<file path="config.mk">
export PLATFORM = asap7
export DESIGN_NAME = fifo_uart_streamer
export DESIGN_NICKNAME = d
export VERILOG_FILES = /design/src/rtl/fifo_uart_streamer_pkg.sv /design/src/rtl/fifo_uart_streamer_uart_tx_byte.sv /design/src/rtl/fifo_uart_streamer.sv
export SDC_FILE = /design/constraint.sdc
export NUM_CORES = 1
export LEC_CHECK = 0
export ABC_CLOCK_PERIOD_IN_PS = 600
export BUFFER_PORTS_ARGS = -buffer_cell BUFx2_ASAP7_75t_R
export CORE_MARGIN = 1
export CORE_UTILIZATION = 55
export CORNER = WC
export CTS_BUF_LIST = BUFx2_ASAP7_75t_R
export CTS_CLUSTER_SIZE = 10
export DETAILED_ROUTE_END_ITERATION = 10
export PLACE_DENSITY = 0.79
export SLEW_MARGIN = 20
export SYNTH_ARGS = -nofsm -noshare
export SYNTH_HDL_FRONTEND = slang
export SYNTH_SLANG_ARGS = --single-unit
</file>
<file path="constraint.sdc">
# times in ps, capacitances in fF
create_clock -name sys_clk -period 600 [get_ports sys_clk]
set_input_delay 120 -clock sys_clk [delete_from_list [all_inputs] [get_ports sys_clk]]
set_output_delay 120 -clock sys_clk [all_outputs]
set_load 3 [all_outputs]
</file>
<file path="src/rtl/fifo_uart_streamer_pkg.sv">
// ----------------------------------------------------------------------------
// fifo_uart_streamer_pkg
// Shared definitions for the FIFO-to-UART word streamer:
//   - default clock / baud figures used to derive cycles per UART bit
//   - default sync marker byte (used only when UART_WORD_SYNC_EN is defined)
//   - top-level FSM state encoding
// No ports (package).
// ----------------------------------------------------------------------------
package fifo_uart_streamer_pkg;

    localparam int         DEF_CLK_FREQ   = 160_000_000;
    localparam int         DEF_BAUD_RATE  = 2_000_000;
    localparam logic [7:0] DEF_SYNC_BYTE  = 8'hA5;

    localparam int         BYTES_PER_WORD = 8;
    localparam int         BITS_PER_FRAME = 10;   // start + 8 data + stop

    typedef enum logic [2:0] {
        ST_IDLE,
        ST_WAIT,
        ST_LATCH,
        ST_SYNC,
        ST_START,
        ST_DATA,
        ST_STOP
    } state_t;

endpackage

</file>
<file path="src/rtl/fifo_uart_streamer_uart_tx_byte.sv">
// ----------------------------------------------------------------------------
// uart_tx_byte
// Frames one byte as UART 8N1 (start, 8 data bits LSB first, stop) and owns
// the bit timer. A new byte may be loaded while idle or in the last cycle of
// the stop bit (done=1), which gives gap-free back-to-back frames.
// Ports:
//   sys_clk    in   system clock
//   sys_rst_n  in   synchronous reset, active low (line returns high)
//   load       in   accept load_data and start a frame next cycle
//   load_data  in   byte to send
//   tx         out  serial line, idle high, registered
//   busy       out  frame in progress
//   start_end  out  last cycle of the start bit
//   data_end   out  last cycle of data bit 7
//   done       out  last cycle of the stop bit
// ----------------------------------------------------------------------------
module uart_tx_byte #(
    parameter int CLKS_PER_BIT = 80        // minimum 2
) (
    input  logic       sys_clk,
    input  logic       sys_rst_n,
    input  logic       load,
    input  logic [7:0] load_data,
    output logic       tx,
    output logic       busy,
    output logic       start_end,
    output logic       data_end,
    output logic       done
);

    localparam int TMR_W = (CLKS_PER_BIT > 1) ? $clog2(CLKS_PER_BIT) : 1;
    localparam logic [TMR_W-1:0] TMR_LAST = TMR_W'(CLKS_PER_BIT - 1);

    logic [TMR_W-1:0] bit_tmr;
    logic [3:0]       bit_pos;    // 0 start, 1..8 data, 9 stop
    logic [7:0]       data_sr;
    logic             active;
    logic             bit_end;

    assign bit_end   = active && (bit_tmr == TMR_LAST);
    assign start_end = bit_end && (bit_pos == 4'd0);
    assign data_end  = bit_end && (bit_pos == 4'd8);
    assign done      = bit_end && (bit_pos == 4'd9);
    assign busy      = active;

    always_ff @(posedge sys_clk) begin
        if (!sys_rst_n) begin
            active  <= 1'b0;
            tx      <= 1'b1;
            bit_tmr <= '0;
            bit_pos <= '0;
            data_sr <= '1;
        end else if (load) begin
            active  <= 1'b1;
            tx      <= 1'b0;
            bit_tmr <= '0;
            bit_pos <= '0;
            data_sr <= load_data;
        end else if (active) begin
            if (bit_end) begin
                bit_tmr <= '0;
                if (bit_pos == 4'd9) begin
                    active <= 1'b0;
                end else begin
                    bit_pos <= bit_pos + 4'd1;
                    if (bit_pos <= 4'd7) begin
                        // ones shift in behind the data so the line rests high
                        tx      <= data_sr[0];
                        data_sr <= {1'b1, data_sr[7:1]};
                    end else begin
                        tx <= 1'b1;
                    end
                end
            end else begin
                bit_tmr <= bit_tmr + 1'b1;
            end
        end
    end

endmodule

</file>
<file path="src/rtl/fifo_uart_streamer.sv">
// ----------------------------------------------------------------------------
// fifo_uart_streamer
// Drains 64-bit words from the output FIFO and sends each one as 8 UART 8N1
// bytes, LSB byte first. A word is read only when the previous one has fully
// left the line, so the FIFO is never over-read.
// Optional build macro: UART_WORD_SYNC_EN -- prefixes every word with the
// SYNC_BYTE marker framed as an ordinary 8N1 byte.
// Ports:
//   sys_clk         in   system clock
//   sys_rst_n       in   synchronous reset, active low
//   stream_en       in   allow a new word to start
//   fifo_empty      in   output FIFO empty flag
//   fifo_read_en    out  one-cycle read strobe per word
//   fifo_read_data  in   64-bit FIFO data, valid the cycle after the strobe
//   uart_tx         out  serial line, idle high
//   busy            out  high from the FIFO read until the last stop bit ends
//   word_count      out  words fully transmitted, wraps at 2^32
//
// state    | meaning
// IDLE     | waiting for stream_en && !fifo_empty; issues the read strobe
// WAIT     | FIFO read latency
// LATCH    | capture the word, load the first frame
// SYNC     | marker byte on the line (UART_WORD_SYNC_EN only)
// START    | start bit of a data byte
// DATA     | data bits of a data byte
// STOP     | stop bit; chains the next byte or finishes the word
// ----------------------------------------------------------------------------
module fifo_uart_streamer
    import fifo_uart_streamer_pkg::*;
#(
    parameter int         CLK_FREQ     = DEF_CLK_FREQ,
    parameter int         BAUD_RATE    = DEF_BAUD_RATE,
`ifdef UART_WORD_SYNC_EN
    parameter logic [7:0] SYNC_BYTE    = DEF_SYNC_BYTE,
`endif
    parameter int         CLKS_PER_BIT = CLK_FREQ / BAUD_RATE
) (
    input  logic        sys_clk,
    input  logic        sys_rst_n,
    input  logic        stream_en,
    input  logic        fifo_empty,
    output logic        fifo_read_en,
    input  logic [63:0] fifo_read_data,
    output logic        uart_tx,
    output logic        busy,
    output logic [31:0] word_count
);

    state_t      state;
    state_t      state_n;
    logic [63:0] shift_word;
    logic [2:0]  byte_idx;

    logic        rd_req;
    logic        latch_en;
    logic        shift_en;
    logic        word_done;
    logic        tx_load;
    logic [7:0]  tx_data;
    logic        tx_busy;
    logic        tx_start_end;
    logic        tx_data_end;
    logic        tx_done;

    uart_tx_byte #(
        .CLKS_PER_BIT (CLKS_PER_BIT)
    ) u_tx (
        .sys_clk   (sys_clk),
        .sys_rst_n (sys_rst_n),
        .load      (tx_load),
        .load_data (tx_data),
        .tx        (uart_tx),
        .busy      (tx_busy),
        .start_end (tx_start_end),
        .data_end  (tx_data_end),
        .done      (tx_done)
    );

    // The strobe is a Mealy output of IDLE; masking it with reset keeps a
    // reset cycle from popping a FIFO word that would then be thrown away.
    assign fifo_read_en = rd_req && sys_rst_n;
    assign busy         = (state != ST_IDLE) || fifo_read_en;

    always_comb begin
        state_n   = state;
        rd_req    = 1'b0;
        latch_en  = 1'b0;
        shift_en  = 1'b0;
        word_done = 1'b0;
        tx_load   = 1'b0;
        tx_data   = shift_word[7:0];

        case (state)
            ST_IDLE: begin
                if (stream_en && !fifo_empty && !tx_busy) begin
                    rd_req  = 1'b1;
                    state_n = ST_WAIT;
                end
            end
            ST_WAIT: begin
                state_n = ST_LATCH;
            end
            ST_LATCH: begin
                latch_en = 1'b1;
                tx_load  = 1'b1;
`ifdef UART_WORD_SYNC_EN
                tx_data  = SYNC_BYTE;
                state_n  = ST_SYNC;
`else
                // shift_word is written at this edge, so byte 0 comes straight off the bus
                tx_data  = fifo_read_data[7:0];
                state_n  = ST_START;
`endif
            end
`ifdef UART_WORD_SYNC_EN
            ST_SYNC: begin
                if (tx_done) begin
                    tx_load = 1'b1;
                    tx_data = shift_word[7:0];
                    state_n = ST_START;
                end
            end
`endif
            ST_START: begin
                if (tx_start_end) begin
                    state_n = ST_DATA;
                end
            end
            ST_DATA: begin
                if (tx_data_end) begin
                    state_n = ST_STOP;
                end
            end
            ST_STOP: begin
                if (tx_done) begin
                    if (byte_idx != 3'd7) begin
                        // next byte is loaded in the stop bit's last cycle: no idle gap
                        tx_load  = 1'b1;
                        tx_data  = shift_word[15:8];
                        shift_en = 1'b1;
                        state_n  = ST_START;
                    end else begin
                        word_done = 1'b1;
                        state_n   = ST_IDLE;
                    end
                end
            end
            default: begin
                state_n = ST_IDLE;
            end
        endcase
    end

    always_ff @(posedge sys_clk) begin
        if (!sys_rst_n) begin
            state      <= ST_IDLE;
            shift_word <= '0;
            byte_idx   <= '0;
            word_count <= '0;
        end else begin
            state <= state_n;
            if (latch_en) begin
                shift_word <= fifo_read_data;
                byte_idx   <= '0;
            end else if (shift_en) begin
                shift_word <= {8'h00, shift_word[63:8]};
                byte_idx   <= byte_idx + 3'd1;
            end
            if (word_done) begin
                word_count <= word_count + 32'd1;
            end
        end
    end

endmodule
</file>
* Word-level counts from Yosys, hierarchy flattened
Index checks and enable logic that the tools add are counted.
** Operators by class
- $lt $le $gt $ge :: 1
- Eq/ne operators :: 14
- Multiplexer cells :: 36
- Reductions and logical operators :: 23
- Add/subtract/negate cells :: 4
- Bitwise logic cells :: 2
** Operators by type and width (count)
- $mux 64 :: 2
- $mux 8 :: 7
- $add 32x1->32 const B :: 1
- $mux 1 :: 18
- $pmux 3 s6 :: 1
- $pmux 8 s2 :: 1
- $mux 3 :: 5
- $ne 2x2->1 const B :: 5
- $eq 3x3->1 const B :: 3
- $eq 4x4->1 const B :: 2
- $reduce_and 4->1 :: 2
- $reduce_bool 2->1 :: 4
- $add 7x1->7 const B :: 1
- $eq 7x7->1 const B :: 1
- $logic_and 1x1->1 :: 7
- $mux 7 :: 1
- $reduce_and 3->1 :: 2
- $add 4x1->4 const B :: 1
- $le 4x3->1 const B :: 1
- $logic_not 4->1 :: 1
- $reduce_or 2->1 :: 2
- $add 3x1->3 const B :: 1
- $eq 3x1->1 const B :: 1
- $eq 3x2->1 const B :: 1
- other kinds (7) :: 9
** Word-level totals
- Bits of input ports :: 68
- Logic and storage cells :: 89
- Register bits after elaboration :: 123

* Depth between registers and ports, before layout
Gate-level depths: netlist (run 1).
- Depth after elaboration :: 7
- Depth in mapped cells :: 9

* By module
Synthesis (run 1) repeated with hierarchy kept, for this count alone.
** Unflattened totals
- Cells, all modules :: 793
- Area total of the unflattened synthesis :: 96.753 um^2
** By module, submodules not included
- fifo_uart_streamer :: cells each 660, sequential area each 29.743 um^2, times used 1, area each 80.307 um^2
- uart_tx_byte :: cells each 133, sequential area each 6.124 um^2, times used 1, area each 16.446 um^2

* Worst setup path before layout (run 1)
Ideal clock, no wire load.
- Path type :: register to register
- Start :: register u_tx.active (netlist: u_tx.busy)
- End :: register word_count[31]
- Data arrival time :: 497.9 ps
- Stages on the path, launching flop included :: 7
- Library setup time :: 29.3 ps
- Slack :: 72.8 ps
- Buffers on the path :: 0
- Cells stage by stage :: DFFHQNx1 > OR5x1 > OR3x1 > OR5x1 > OR5x1 > OAI21x1 > AND3x2
** Between the ends
- Word-level cells in the longest chain between the ends :: 4
** RTL lines
- start, declared :: RTL line fifo_uart_streamer_uart_tx_byte.sv:37 : logic active;
- start signal, assigned :: RTL line fifo_uart_streamer_uart_tx_byte.sv:48 : active <= 1'b0;
- start signal, assigned :: RTL line fifo_uart_streamer_uart_tx_byte.sv:54 : active <= 1'b1;
- start signal, assigned :: RTL line fifo_uart_streamer_uart_tx_byte.sv:63 : active <= 1'b0;
- $logic_and 1x1->1 :: RTL line fifo_uart_streamer_uart_tx_byte.sv:40 : assign bit_end = active && (bit_tmr == TMR_LAST);
- $logic_and 1x1->1 :: RTL line fifo_uart_streamer_uart_tx_byte.sv:43 : assign done = bit_end && (bit_pos == 4'd9);
- $mux 1 :: RTL line fifo_uart_streamer.sv:135 : if (tx_done) begin
- $mux 1 :: RTL line fifo_uart_streamer.sv:93 : case (state)
- end signal, assigned :: RTL line fifo_uart_streamer.sv:170 : word_count <= word_count + 32'd1;
- end, declared :: RTL line fifo_uart_streamer.sv:46 : output logic [31:0] word_count
No other way between the ends.
A chain may end at the register's enable or synchronous reset.

* Worst setup path in the final report (run 1)
- Start :: register u_tx.bit_tmr[0]
- End :: register shift_word[8]
** Between the ends
- Word-level cells in the longest chain between the ends :: 6
** RTL lines
- start, declared :: RTL line fifo_uart_streamer_uart_tx_byte.sv:34 : logic [TMR_W-1:0] bit_tmr;
- start signal, assigned :: RTL line fifo_uart_streamer_uart_tx_byte.sv:75 : bit_tmr <= bit_tmr + 1'b1;
- $eq 7x7->1 :: RTL line fifo_uart_streamer_uart_tx_byte.sv:40
- $logic_and 1x1->1 :: RTL line fifo_uart_streamer_uart_tx_byte.sv:40
- $logic_and 1x1->1 :: RTL line fifo_uart_streamer_uart_tx_byte.sv:43
- $mux 1 :: RTL line fifo_uart_streamer.sv:135
- $mux 1 :: RTL line fifo_uart_streamer.sv:93
- $reduce_bool 2->1 (no line)
- end signal, assigned :: RTL line fifo_uart_streamer.sv:163 : shift_word <= fifo_read_data;
- end signal, assigned :: RTL line fifo_uart_streamer.sv:166 : shift_word <= {8'h00, shift_word[63:8]};
- end, declared :: RTL line fifo_uart_streamer.sv:51 : logic [63:0] shift_word;
No other way between the ends.

==> impl_results.md, run 1 <==
* Starting Density at 56.3%
* Via Count at 6,294
* Routed vias/inst at 7.01
* Leak Pwr at 1.41 uW
* Mean post-synth cell area at 0.125 um2
* Clk slew on worst S/H paths at 53 ps
* Worst Hold Class: in -> reg
* Top cells by area, synth: DFFHQNx1, AND2x2, OA211x2, NAND2x1, OA21x2
* Die H at 14.6 um
* ANT nets after route at 0
* Final Net Count at 861
* Critical path data arrival time at 673 ps
* Final number of hold-violating endpoints at 0
* CTS tree: built
* CTS sink cnt at 118
* GPL Wtd Cong at 0.551
* Largest net degree at the start of global routing at 62
* First-pass DRT Iterations at 4
* Area of the die at 214 um2
* Most common cell in the netlist: DFFHQNx1
* CP Class: reg -> reg
* RSZ-0062 raised after global routing: false
* Wire per inst at 1.86 um
* Filler instances at 798
* Max VDD drop at 1260 uV
* Setup_tns at 0 ps
* Register bit total from synthesis at 118
* Run status: finished clean
* Area of the core at 156 um2
* Vias in the first global route at 6,120
* Yosys top cell by area: DFFHQNx1
* WHS Path Cells at 3
* Num CTS Buffers at 17
* Final Setup Violations at 0
* Die span in x at 14.6 um
* First-pass GRT wire length at 2.73 mm
* Mapped Cells at 705
* Synthesized Nets at 773
* Highest Clock Rate at 1.74 GHz
* Root buffer cell: BUFx2
* Worst EP required at 699 ps
* Htree depth at 4
* Max Transition Viols Final at 0
* Final WL at 1.67 mm
* GR Overflow Total at 0
* Share of layout cells above drive strength 1 at 47.1%
* PD cells at 4270 nW/um2
* Area delta synth->final at 11.4%
* Max cap viols at 0
* Placed instance area at 95.7 um2
* Period minus WS final at 574 ps
* Hold_buf cts at 0
* Finished layout cell area at 97.9 um2
* Post-CTS Setup Repair Bufs at 0
* Drt initial violations at 273
* Yosys warnings at 1
* R2r worst-path depth at 8
* I/O pin cnt at 103
* CTS Buffer Depth at 2
* Row count at 46
* GRT Util Overall at 9.76%
* Post-CTS resize count at 0
* Final critical-path share of the clock period at 95.6%
* Synth async-reset ratio at 0%
* Worst setup SP type: register
* Clk Latency, worst-skew pair at 124 ps
* Synth top area share at 39.1%
* Residual DRC at 0
* Mapped Area at 87.9 um2
* Main synth FF type: DFFHQNx1
* Worst-margin pin slew at 197 ps
* CP Max Fanout at 61
* Slew Limit Headroom at 38.5%
* Clock Skew at 10.7 ps
* Post-synthesis cell type count at 31
* N_diodes at 0
* Top post-synthesis cells by count: DFFHQNx1, INVx1, AND2x2
* PortBufs at 102
* Sequential area share after synthesis at 39.1%
* Final HPWL DP at 1.22 mm
* Endpoint type of the worst setup path: register
## worst paths after layout
check	slack, ps	end	from
hold / removal	50	shift_word[59]	fifo_read_data[59]
setup / recovery	26	shift_word[8]	u_tx.bit_tmr[0]
hold reg to reg	98	u_tx.data_sr[0]	u_tx.data_sr[1]
setup reg to reg	26	shift_word[8]	u_tx.bit_tmr[0]
## worst max-delay path: stages (launching register included)
cell      delay (ps)
DFFHQNx1         109
OR5x1             79
OR3x1             53
BUFx2             46
OR4x1             66
BUFx6f            56
NAND2x1           35
OA211x2           45
OA21x2            32
## flip-flops by register name, indices dropped and copies added (netlist names)
register / count
word_count: 32
u_tx.busy: 1
shift_word: 59
u_tx.tx: 1
byte_idx: 3
state: 3
u_tx.bit_pos: 4
u_tx.data_sr: 8
u_tx.bit_tmr: 7
## stage by stage
step                      std cells  hold slack, ps  setup slack, ps  total power (uW)  util [%]
after floorplan                 705            93.8             72.8               313         -
after global placement          866            98.1             63.5               325      61.2
after detailed placement        866             100             54.7               327      61.2
after CTS                       898            46.1             43.1               418      62.7
after global routing            898            34.7             17.4               430      62.7
final                           898            50.0             26.2               418      62.7
## metal layers
| layer | wire (um) | vias to the layer above | global-route usage [%] | share of wire [%] |
|---|---|---|---|---|
| M7 | 0 | - | 0 | 0 |
| M6 | 0 | 0 | 0 | 0 |
| M5 | 56 | 2 | 3.04 | 3.3 |
| M4 | 162 | 64 | 3.72 | 9.7 |
| M3 | 842 | 359 | 20.3 | 50 |
| M2 | 612 | 3310 | 20.5 | 37 |
| M1 | - | 2559 | - | - |
## power by group
group / internal [uW] / switching (uW)
logic: 53.1 / 45.4
clock network: 31.0 / 67.5
registers: 210 / 9.45
## cells in the final DEF (no fill, tap or decap), types with 2 or more instances in the layout
master and count:
BUFx2 138, DFFHQNx1 118, INVx1 85, AND2x2 83, NAND2x1 66, OA211x2 56
OA21x2 56, AND3x1 29, OR3x1 28, OR4x1 19, OAI21x1 18, XNOR2x2 17
AO21x1 12, AO22x1 12, OR5x1 11, OR2x2 10, INVx2 8, AND4x1 5
AOI21x1 5, NOR2x1 4, AO32x1 4, AO221x1 3, INVx3 3, NOR3x1 2
XOR2x2 2, XNOR2x1 2, BUFx6f 2
## final cells by class
type / count / area [um2] / area share [%]
tap: 92 / 2.68 / 2.74
multi-input combinational: 449 / 45.8 / 46.8
timing repair buffer: 122 / 9.08 / 9.27
inverter: 85 / 3.72 / 3.80
clock buffer: 20 / 1.46 / 1.49
sequential: 118 / 34.4 / 35.1
clock inverter: 12 / 0.773 / 0.789
## logic make-up after synthesis
family	Yosys count	synth area share (%)
DFF	118	39.1
and+or+nand+nor	260	26.9
xor gates and xnor gates	21	3.86
buffers and inverters	138	8.77
AOI/OAI and AO/OA	168	21.4
Power figures use the tool's default switching activity.
==> inputs of run 2 (changes only) <==
--- a/config.mk
+++ b/config.mk
@@ -8,12 +8,12 @@
 export ABC_CLOCK_PERIOD_IN_PS = 600
 export BUFFER_PORTS_ARGS = -buffer_cell BUFx2_ASAP7_75t_R
 export CORE_MARGIN = 1
-export CORE_UTILIZATION = 55
+export CORE_UTILIZATION = 50
 export CORNER = WC
 export CTS_BUF_LIST = BUFx2_ASAP7_75t_R
 export CTS_CLUSTER_SIZE = 10
 export DETAILED_ROUTE_END_ITERATION = 10
-export PLACE_DENSITY = 0.79
+export PLACE_DENSITY = 0.73
 export SLEW_MARGIN = 20
 export SYNTH_ARGS = -nofsm -noshare
 export SYNTH_HDL_FRONTEND = slang
==> impl_results.md, run 2 (synthesized netlist as in run 1, its figures left out) <==
* Highest Clock Rate at 1.77 GHz (was 1.74 GHz)
* Hold_ws at 48.4 ps (was 50.0 ps)
* Run status: finished clean (unchanged)
* CTS sink cnt at 118 (unchanged)
* Root buffer cell: BUFx2 (unchanged)
* CP Class: reg -> reg (unchanged)
* Hold_buf cts at 0 (unchanged)
* First-pass GRT wire length at 2.79 mm (was 2.73 mm)
* Worst stage delay on the critical path at 105 ps (was 109 ps)
* Final critical-path share of the clock period at 94.0% (was 95.6%)
* Final Net Count at 860 (was 861)
* Max cap viols at 0 (unchanged)
* Max FFs per register at 59 (unchanged)
* Worst path slowest cell: DFFHQNx1 (unchanged)
* Final Setup Violations at 0 (unchanged)
* Wire per inst at 1.88 um (was 1.86 um)
* Critical path data arrival time at 665 ps (was 673 ps)
* Endpoint type of the worst setup path: register (unchanged)
* Most common cell after layout, fill and taps aside: BUFx2 (unchanged)
* PD cells at 4240 nW/um2 (was 4270 nW/um2)
* Cell Chain, Critical Path: OR5x1 > OR3x1 > BUFx2 > OR4x1 > BUFx6f > NAND2x1 > OA211x2 > OA21x2 (unchanged)
* GPL Wtd Cong at 0.543 (was 0.551)
* Top Registers: shift_word (59), word_count (32), u_tx.data_sr (8) (unchanged)
* GRT Util Overall at 9.18% (was 9.76%)
* Final WL at 1.69 mm (was 1.67 mm)
* Die span in x at 15.3 um (was 14.6 um)
* ANT nets after route at 0 (unchanged)
* N_diodes at 0 (unchanged)
* Num CTS Buffers at 17 (unchanged)
* I/O pin cnt at 103 (unchanged)
* Area delta synth->final at 11.3% (was 11.4%)
* Area of the core at 171 um2 (was 156 um2)
* Most frequent cells in the layout: BUFx2, DFFHQNx1, INVx1 (unchanged)
* Row count at 48 (was 46)
* Routed vias/inst at 6.97 (was 7.01)
* Die H at 15.3 um (was 14.6 um)
* Htree depth at 4 (unchanged)
* Setup_tns at 0 ps (unchanged)
* Worst setup SP type: register (unchanged)
* Largest net degree at the start of global routing at 66 (was 62)
* CTS tree: built (unchanged)
* CP Max Fanout at 61 (unchanged)
* RSZ-0062 raised after global routing: false (unchanged)
* Post-CTS Setup Repair Bufs at 0 (unchanged)
* Clk slew on worst S/H paths at 51 ps (was 53 ps)
* Wl on M2 at 619 um (was 612 um)
* Worst-margin pin slew at 212 ps (was 197 ps)
* Residual DRC at 0 (unchanged)
* Share of layout cells above drive strength 1 at 46.9% (was 47.1%)
* Reg with most FFs: shift_word (unchanged)
* Final HPWL DP at 1.23 mm (was 1.22 mm)
* GR Overflow Total at 0 (unchanged)
* Max VDD drop at 1230 uV (was 1260 uV)
* Clk Latency, worst-skew pair at 122 ps (was 124 ps)
* Post-CTS resize count at 0 (unchanged)
* Max Transition Viols Final at 0 (unchanged)
* Via Count at 6,265 (was 6,294)
* M4 Routed Length at 164 um (was 162 um)
* Worst EP required at 700 ps (was 699 ps)
* Clock Skew at 11.0 ps (was 10.7 ps)
* Drt initial violations at 231 (was 273)
* CTS Buffer Depth at 2 (unchanged)
* Period minus WS final at 564 ps (was 574 ps)
* Slew Limit Headroom at 33.8% (was 38.5%)
* Leak Pwr at 1.41 uW (about the same)
* Starting Density at 51.3% (was 56.3%)
* Worst Hold Class: in -> reg (unchanged)
* DR WL M3 at 855 um (was 842 um)
* Area of the die at 233 um2 (was 214 um2)
* Vias in the first global route at 6,105 (was 6,120)
* Final number of hold-violating endpoints at 0 (unchanged)
* PortBufs at 102 (unchanged)
* First-pass DRT Iterations at 4 (unchanged)
==> run 2: changes by cell type in the layout (fill, tap and decap cells not counted), sizes merged <==
cell,delta
BUF,-3
==> run 2: cell type report <==
| cell class | count | area, um2 |
|---|---|---|
| inverters | 85 | 3.72 |
| clock inverters | 12 | 0.816 |
| repair buffers | 121 | 9.04 |
| fillers | 910 | 73.6 |
| multi-input cells | 449 | 45.8 |
| well taps | 96 | 2.80 |
| flip-flops and latches | 118 | 34.4 |
| clock buffers | 18 | 1.31 |
==> run 2: final timing paths <==
kind                      start              to  slack (ps)  depth (start not counted)
max reg2reg     u_tx.bit_tmr[0]  shift_word[38]          36                          8
min reg2reg      word_count[14]  word_count[15]          95                          2
min          fifo_read_data[58]  shift_word[58]          48                          3
max             u_tx.bit_tmr[0]  shift_word[38]          36                          8
==> run 2: per-stage QoR <==
stage / total power [uW] / setup WS (ps) / std cells / utilization, % / area, um2
floorplan: 313 / 72.8 / 705 / - / 87.9
global placement: 326 / 61.1 / 869 / 55.9 / 95.8
detailed placement: 327 / 53.1 / 869 / 55.9 / 95.8
CTS: 417 / 46.2 / 899 / 57.1 / 97.9
global route: 430 / 25.4 / 899 / 57.1 / 97.9
finish: 415 / 35.8 / 899 / 57.1 / 97.9
==> run 2: metal layers <==
layer  share of wire, %  track usage (%)
M5                  3.2             2.81
M2                   37             19.7
M3                   50             18.8
M7                    0                0
M6                    0                0
M4                  9.7             3.30
==> run 2: power breakdown <==
group / total [uW] / switching [uW] / internal [uW]
registers: 220 / 9.41 / 210
clock network: 95.9 / 66.9 / 28.9
logic: 99.4 / 45.0 / 53.3
total: 415 / 121 / 292
==> run 2: worst max-delay path: cells and delay by family, from the launching register on <==
kind | cells | cell delay [ps]
AND/OR/NAND/NOR | 4 | 232
flip-flops | 1 | 105
buffers and inverters | 2 | 108
AO/OA/AOI/OAI | 2 | 76
==> inputs of run 3 (changes only) <==
--- a/config.mk
+++ b/config.mk
@@ -5,15 +5,17 @@
 export SDC_FILE = /design/constraint.sdc
 export NUM_CORES = 1
 export LEC_CHECK = 0
+export ABC_AREA = 1
 export ABC_CLOCK_PERIOD_IN_PS = 600
 export BUFFER_PORTS_ARGS = -buffer_cell BUFx2_ASAP7_75t_R
 export CORE_MARGIN = 1
 export CORE_UTILIZATION = 50
 export CORNER = WC
 export CTS_BUF_LIST = BUFx2_ASAP7_75t_R
-export CTS_CLUSTER_SIZE = 10
+export CTS_CLUSTER_SIZE = 14
 export DETAILED_ROUTE_END_ITERATION = 10
-export PLACE_DENSITY = 0.73
+export GPL_TIMING_DRIVEN = 0
+export PLACE_DENSITY = 0.72
 export SLEW_MARGIN = 20
 export SYNTH_ARGS = -nofsm -noshare
 export SYNTH_HDL_FRONTEND = slang
==> impl_results.md, run 3 <==
* Clock Skew at 15.1 ps (was 11.0 ps)
* GR Overflow Total at 0 (unchanged)
* CP Max Fanout at 10 (was 61)
* Via Count at 7,046 (was 6,265)
* Max Transition Viols Final at 0 (unchanged)
* Clock Power Share at 21.9% (was 23.1%)
* Hold endpoint: shift_word[58] (unchanged)
* RSZ-0062 raised after global routing: false (unchanged)
* Reg2reg setup slack at 83 ps (was 36 ps)
* Worst stage delay on the critical path at 120 ps (was 105 ps)
* Max VDD drop at 1300 uV (was 1230 uV)
* PortBufs at 101 (was 102)
* Reg2Reg Capture Point: u_tx.bit_tmr[4] (was shift_word[38])
* Die H at 16.1 um (was 15.3 um)
* Area of the core at 193 um2 (was 171 um2)
* CP Class: reg -> out (was reg -> reg)
* Worst Hold Class: in -> reg (unchanged)
* Mapped Cells at 810 (was 705)
* Area of the multi-input gates at 57.7 um2 (was 45.8 um2)
* Post-synthesis cell type count at 33 (was 31)
* Register bit total from synthesis at 118 (unchanged)
* I/O pin cnt at 103 (unchanged)
* Clk Latency, worst-skew pair at 129 ps (was 122 ps)
* Worst EP required at 480 ps (was 700 ps)
* Filler instances at 1,152 (was 910)
* Mapped Area at 99.7 um2 (was 87.9 um2)
* Critical path's most frequent cell: BUFx2
* Mean post-synth cell area at 0.123 um2 (was 0.125 um2)
* Placed instance area at 110 um2 (was 95.8 um2)
* Area delta synth->final at 12.7% (was 11.3%)
* Num CTS Buffers at 17 (unchanged)
* Area of the die at 260 um2 (was 233 um2)
* Final WL at 1.93 mm (was 1.69 mm)
* Period minus WS final at 527 ps (was 564 ps)
* Clk slew on worst S/H paths at 58 ps (was 51 ps)
* Switching part of the total at 34.0% (was 29.2%)
* First-pass DRT Iterations at 4 (unchanged)
* PD cells at 4220 nW/um2 (was 4240 nW/um2)
* Highest Clock Rate at 1.90 GHz (was 1.77 GHz)
* R2r worst-path depth at 7 (was 8)
* Starting Density at 51.6% (was 51.3%)
* Drt initial violations at 68 (was 231)
* Worst-margin pin slew at 118 ps (was 212 ps)
* Row count at 51 (was 48)
* Sequential share of power at 48.5% (was 52.9%)
* Post-route setup slack at 72.8 ps (was 35.8 ps)
* Xor and xnor area share after synthesis at 1.29% (was 3.86%)
* Final Net Count at 998 (was 860)
* Post-CTS Setup Repair Bufs at 0 (unchanged)
* Die span in x at 16.1 um (was 15.3 um)
* Switching pwr at 161 uW (was 121 uW)
* Worst path slowest cell: DFFHQNx1 (unchanged)
* Vias in the first global route at 6,590 (was 6,105)
* Final HPWL DP at 1.49 mm (was 1.23 mm)
* Slew Limit Headroom at 63.1% (was 33.8%)
* Compound-gate portion of the synthesized area at 26.9% (was 21.4%)
* GRT Util Overall at 9.17% (was 9.18%)
* Most frequent cells in the layout: BUFx2, DFFHQNx1, NOR2x1 (was BUFx2, DFFHQNx1, INVx1)
* Simple-Gate Fraction of Synth Area at 29.7% (was 26.9%)
* Worst r2r src: u_tx.bit_pos[3] (was u_tx.bit_tmr[0])
* Reg with most FFs: shift_word (unchanged)
* Leak Pwr at 1.50 uW (was 1.41 uW)
* WHS Path Cells at 3 (unchanged)
* M3 usage in global routing at 16.5% (was 18.8%)
* Most common cell in the netlist: DFFHQNx1 (unchanged)
* Run status: finished clean (unchanged)
* Synth top area share at 34.5% (was 39.1%)
* Largest net degree at the start of global routing at 17 (was 66)
* Cell Chain, Critical Path: BUFx2 > AND4x1 > BUFx2 (was OR5x1 > OR3x1 > BUFx2 > OR4x1 > BUFx6f > NAND2x1 > OA211x2 > OA21x2)
* Residual DRC at 0 (unchanged)
* Main synth FF type: DFFHQNx1 (unchanged)
* GPL Wtd Cong at 0.563 (was 0.543)
* Most common cell after layout, fill and taps aside: BUFx2 (unchanged)
* Combinational Power Share at 29.5% (was 23.9%)
* CTS tree: built (unchanged)
* Htree depth at 4 (unchanged)
* Routed vias/inst at 6.74 (was 6.97)
* Endpoint type of the worst setup path: output port (was register)
* Max cap viols at 0 (unchanged)
* Top post-synthesis cells by count: DFFHQNx1, NOR2x1, AO21x1, AOI21x1, INVx1 (was DFFHQNx1, INVx1, AND2x2)
* First-pass GRT wire length at 3.10 mm (was 2.79 mm)
* Root buffer cell: BUFx2 (unchanged)
* ANT nets after route at 0 (unchanged)
* N_diodes at 0 (unchanged)
* Hold path start: fifo_read_data[58] (unchanged)
* Setup_tns at 0 ps (unchanged)
* Final number of hold-violating endpoints at 0 (unchanged)
* Top Registers: shift_word (59), word_count (32), u_tx.data_sr (8) (unchanged)
* Top cells by area, synth: DFFHQNx1, AOI21x1, NOR2x1, AO21x1, OA21x2 (was DFFHQNx1, AND2x2, OA211x2, NAND2x1, OA21x2)
* Adder-Cell Fraction of Synth Area at 0% (unchanged)
* GR Util M2 at 22.5% (was 19.7%)
* Most Crowded Layer GR: M2 (unchanged)
* Critical path data arrival time at 407 ps (was 665 ps)
* Worst setup SP type: register (unchanged)
* Seq. cell area at 34.4 um2 (unchanged)
* Internal at 312 uW (was 292 uW)
* Yosys warnings at 1 (unchanged)
* Synth async-reset ratio at 0% (unchanged)
* Max FFs per register at 59 (unchanged)
* Synthesized Nets at 878 (was 773)
* Finished layout cell area at 112 um2 (was 97.9 um2)
* Hold_buf cts at 0 (unchanged)
* Yosys top cell by area: DFFHQNx1 (unchanged)
* Sequential area share after synthesis at 34.5% (was 39.1%)
* M4 Use GR at 2.82% (was 3.30%)
* Post-CTS resize count at 0 (unchanged)
* Place WS at 87.2 ps (was 53.1 ps)
* Largest family of logic cells by synthesized area: simple AND/OR/NAND/NOR gates (unchanged)
* Final critical-path share of the clock period at 87.9% (was 94.0%)
* Share of layout cells above drive strength 1 at 32.0% (was 46.9%)
* CTS Buffer Depth at 2 (unchanged)
* Wire per inst at 1.85 um (was 1.88 um)
* CTS sink cnt at 118 (unchanged)
* Final Setup Violations at 0 (unchanged)
## run 3: worst max path at each step
| stage | depth (start not counted) | start | to |
|---|---|---|---|
| after CTS | 3 | state[2] | fifo_read_en |
| after global routing | 3 | state[2] | fifo_read_en |
| after global placement | 7 | u_tx.bit_pos[3] | u_tx.bit_tmr[4] |
| after detailed placement | 7 | u_tx.bit_pos[3] | u_tx.bit_tmr[4] |
| final | 3 | state[2] | fifo_read_en |
| after floorplan | 8 | word_count[0] | word_count[19] |
## run 3: area by class of cell
class                           count  share of cell area [%]
Inverter                           86                    3.45
Clock buffer                       18                    1.17
Tap cell                          102                    2.65
Clock inverter                     14                   0.934
Buffer                             46                    3.31
Timing Repair Buffer              101                    6.55
Multi-Input combinational cell    560                    51.3
Sequential cell                   118                    30.6
## run 3: power by group through the flow
stage / registers (uW) / logic, uW / clock network (uW)
floorplan: 237 / 119 / 0
global placement: 239 / 140 / 0
detailed placement: 239 / 140 / 0
CTS: 230 / 141 / 106
global route: 232 / 148 / 112
finish: 230 / 140 / 104
## run 3: per-stage QoR
| stage | utilization, % | hold WS (ps) | cells | power, uW |
|---|---|---|---|---|
| finish | 58.1 | 31.7 | 1045 | 475 |
| global route | 58.1 | 14.8 | 1045 | 491 |
| CTS | 58.1 | 28.5 | 1045 | 477 |
| detailed placement | 56.9 | 79.4 | 1013 | 379 |
| global placement | 56.9 | 78.7 | 1013 | 379 |
| floorplan | - | 75.7 | 810 | 356 |
## run 3: per-layer routing
metal | vias up | routed length [um]
M7 | - | 0
M6 | 0 | 0
M5 | 0 | 89
M4 | 94 | 138
M3 | 305 | 870
M2 | 3732 | 833
M1 | 2915 | -
## run 3: critical path, delay by kind of cell, from the launching register on
family | cells | cell delay (ps)
buffers and inverters | 2 | 107
flip-flops | 1 | 120
AND/OR/NAND/NOR | 1 | 55
## run 3: kinds of logic after synthesis
logic type | Yosys count
xor+xnor | 8
simple gates | 297
flops | 118
compound gates | 255
buf+inv | 132
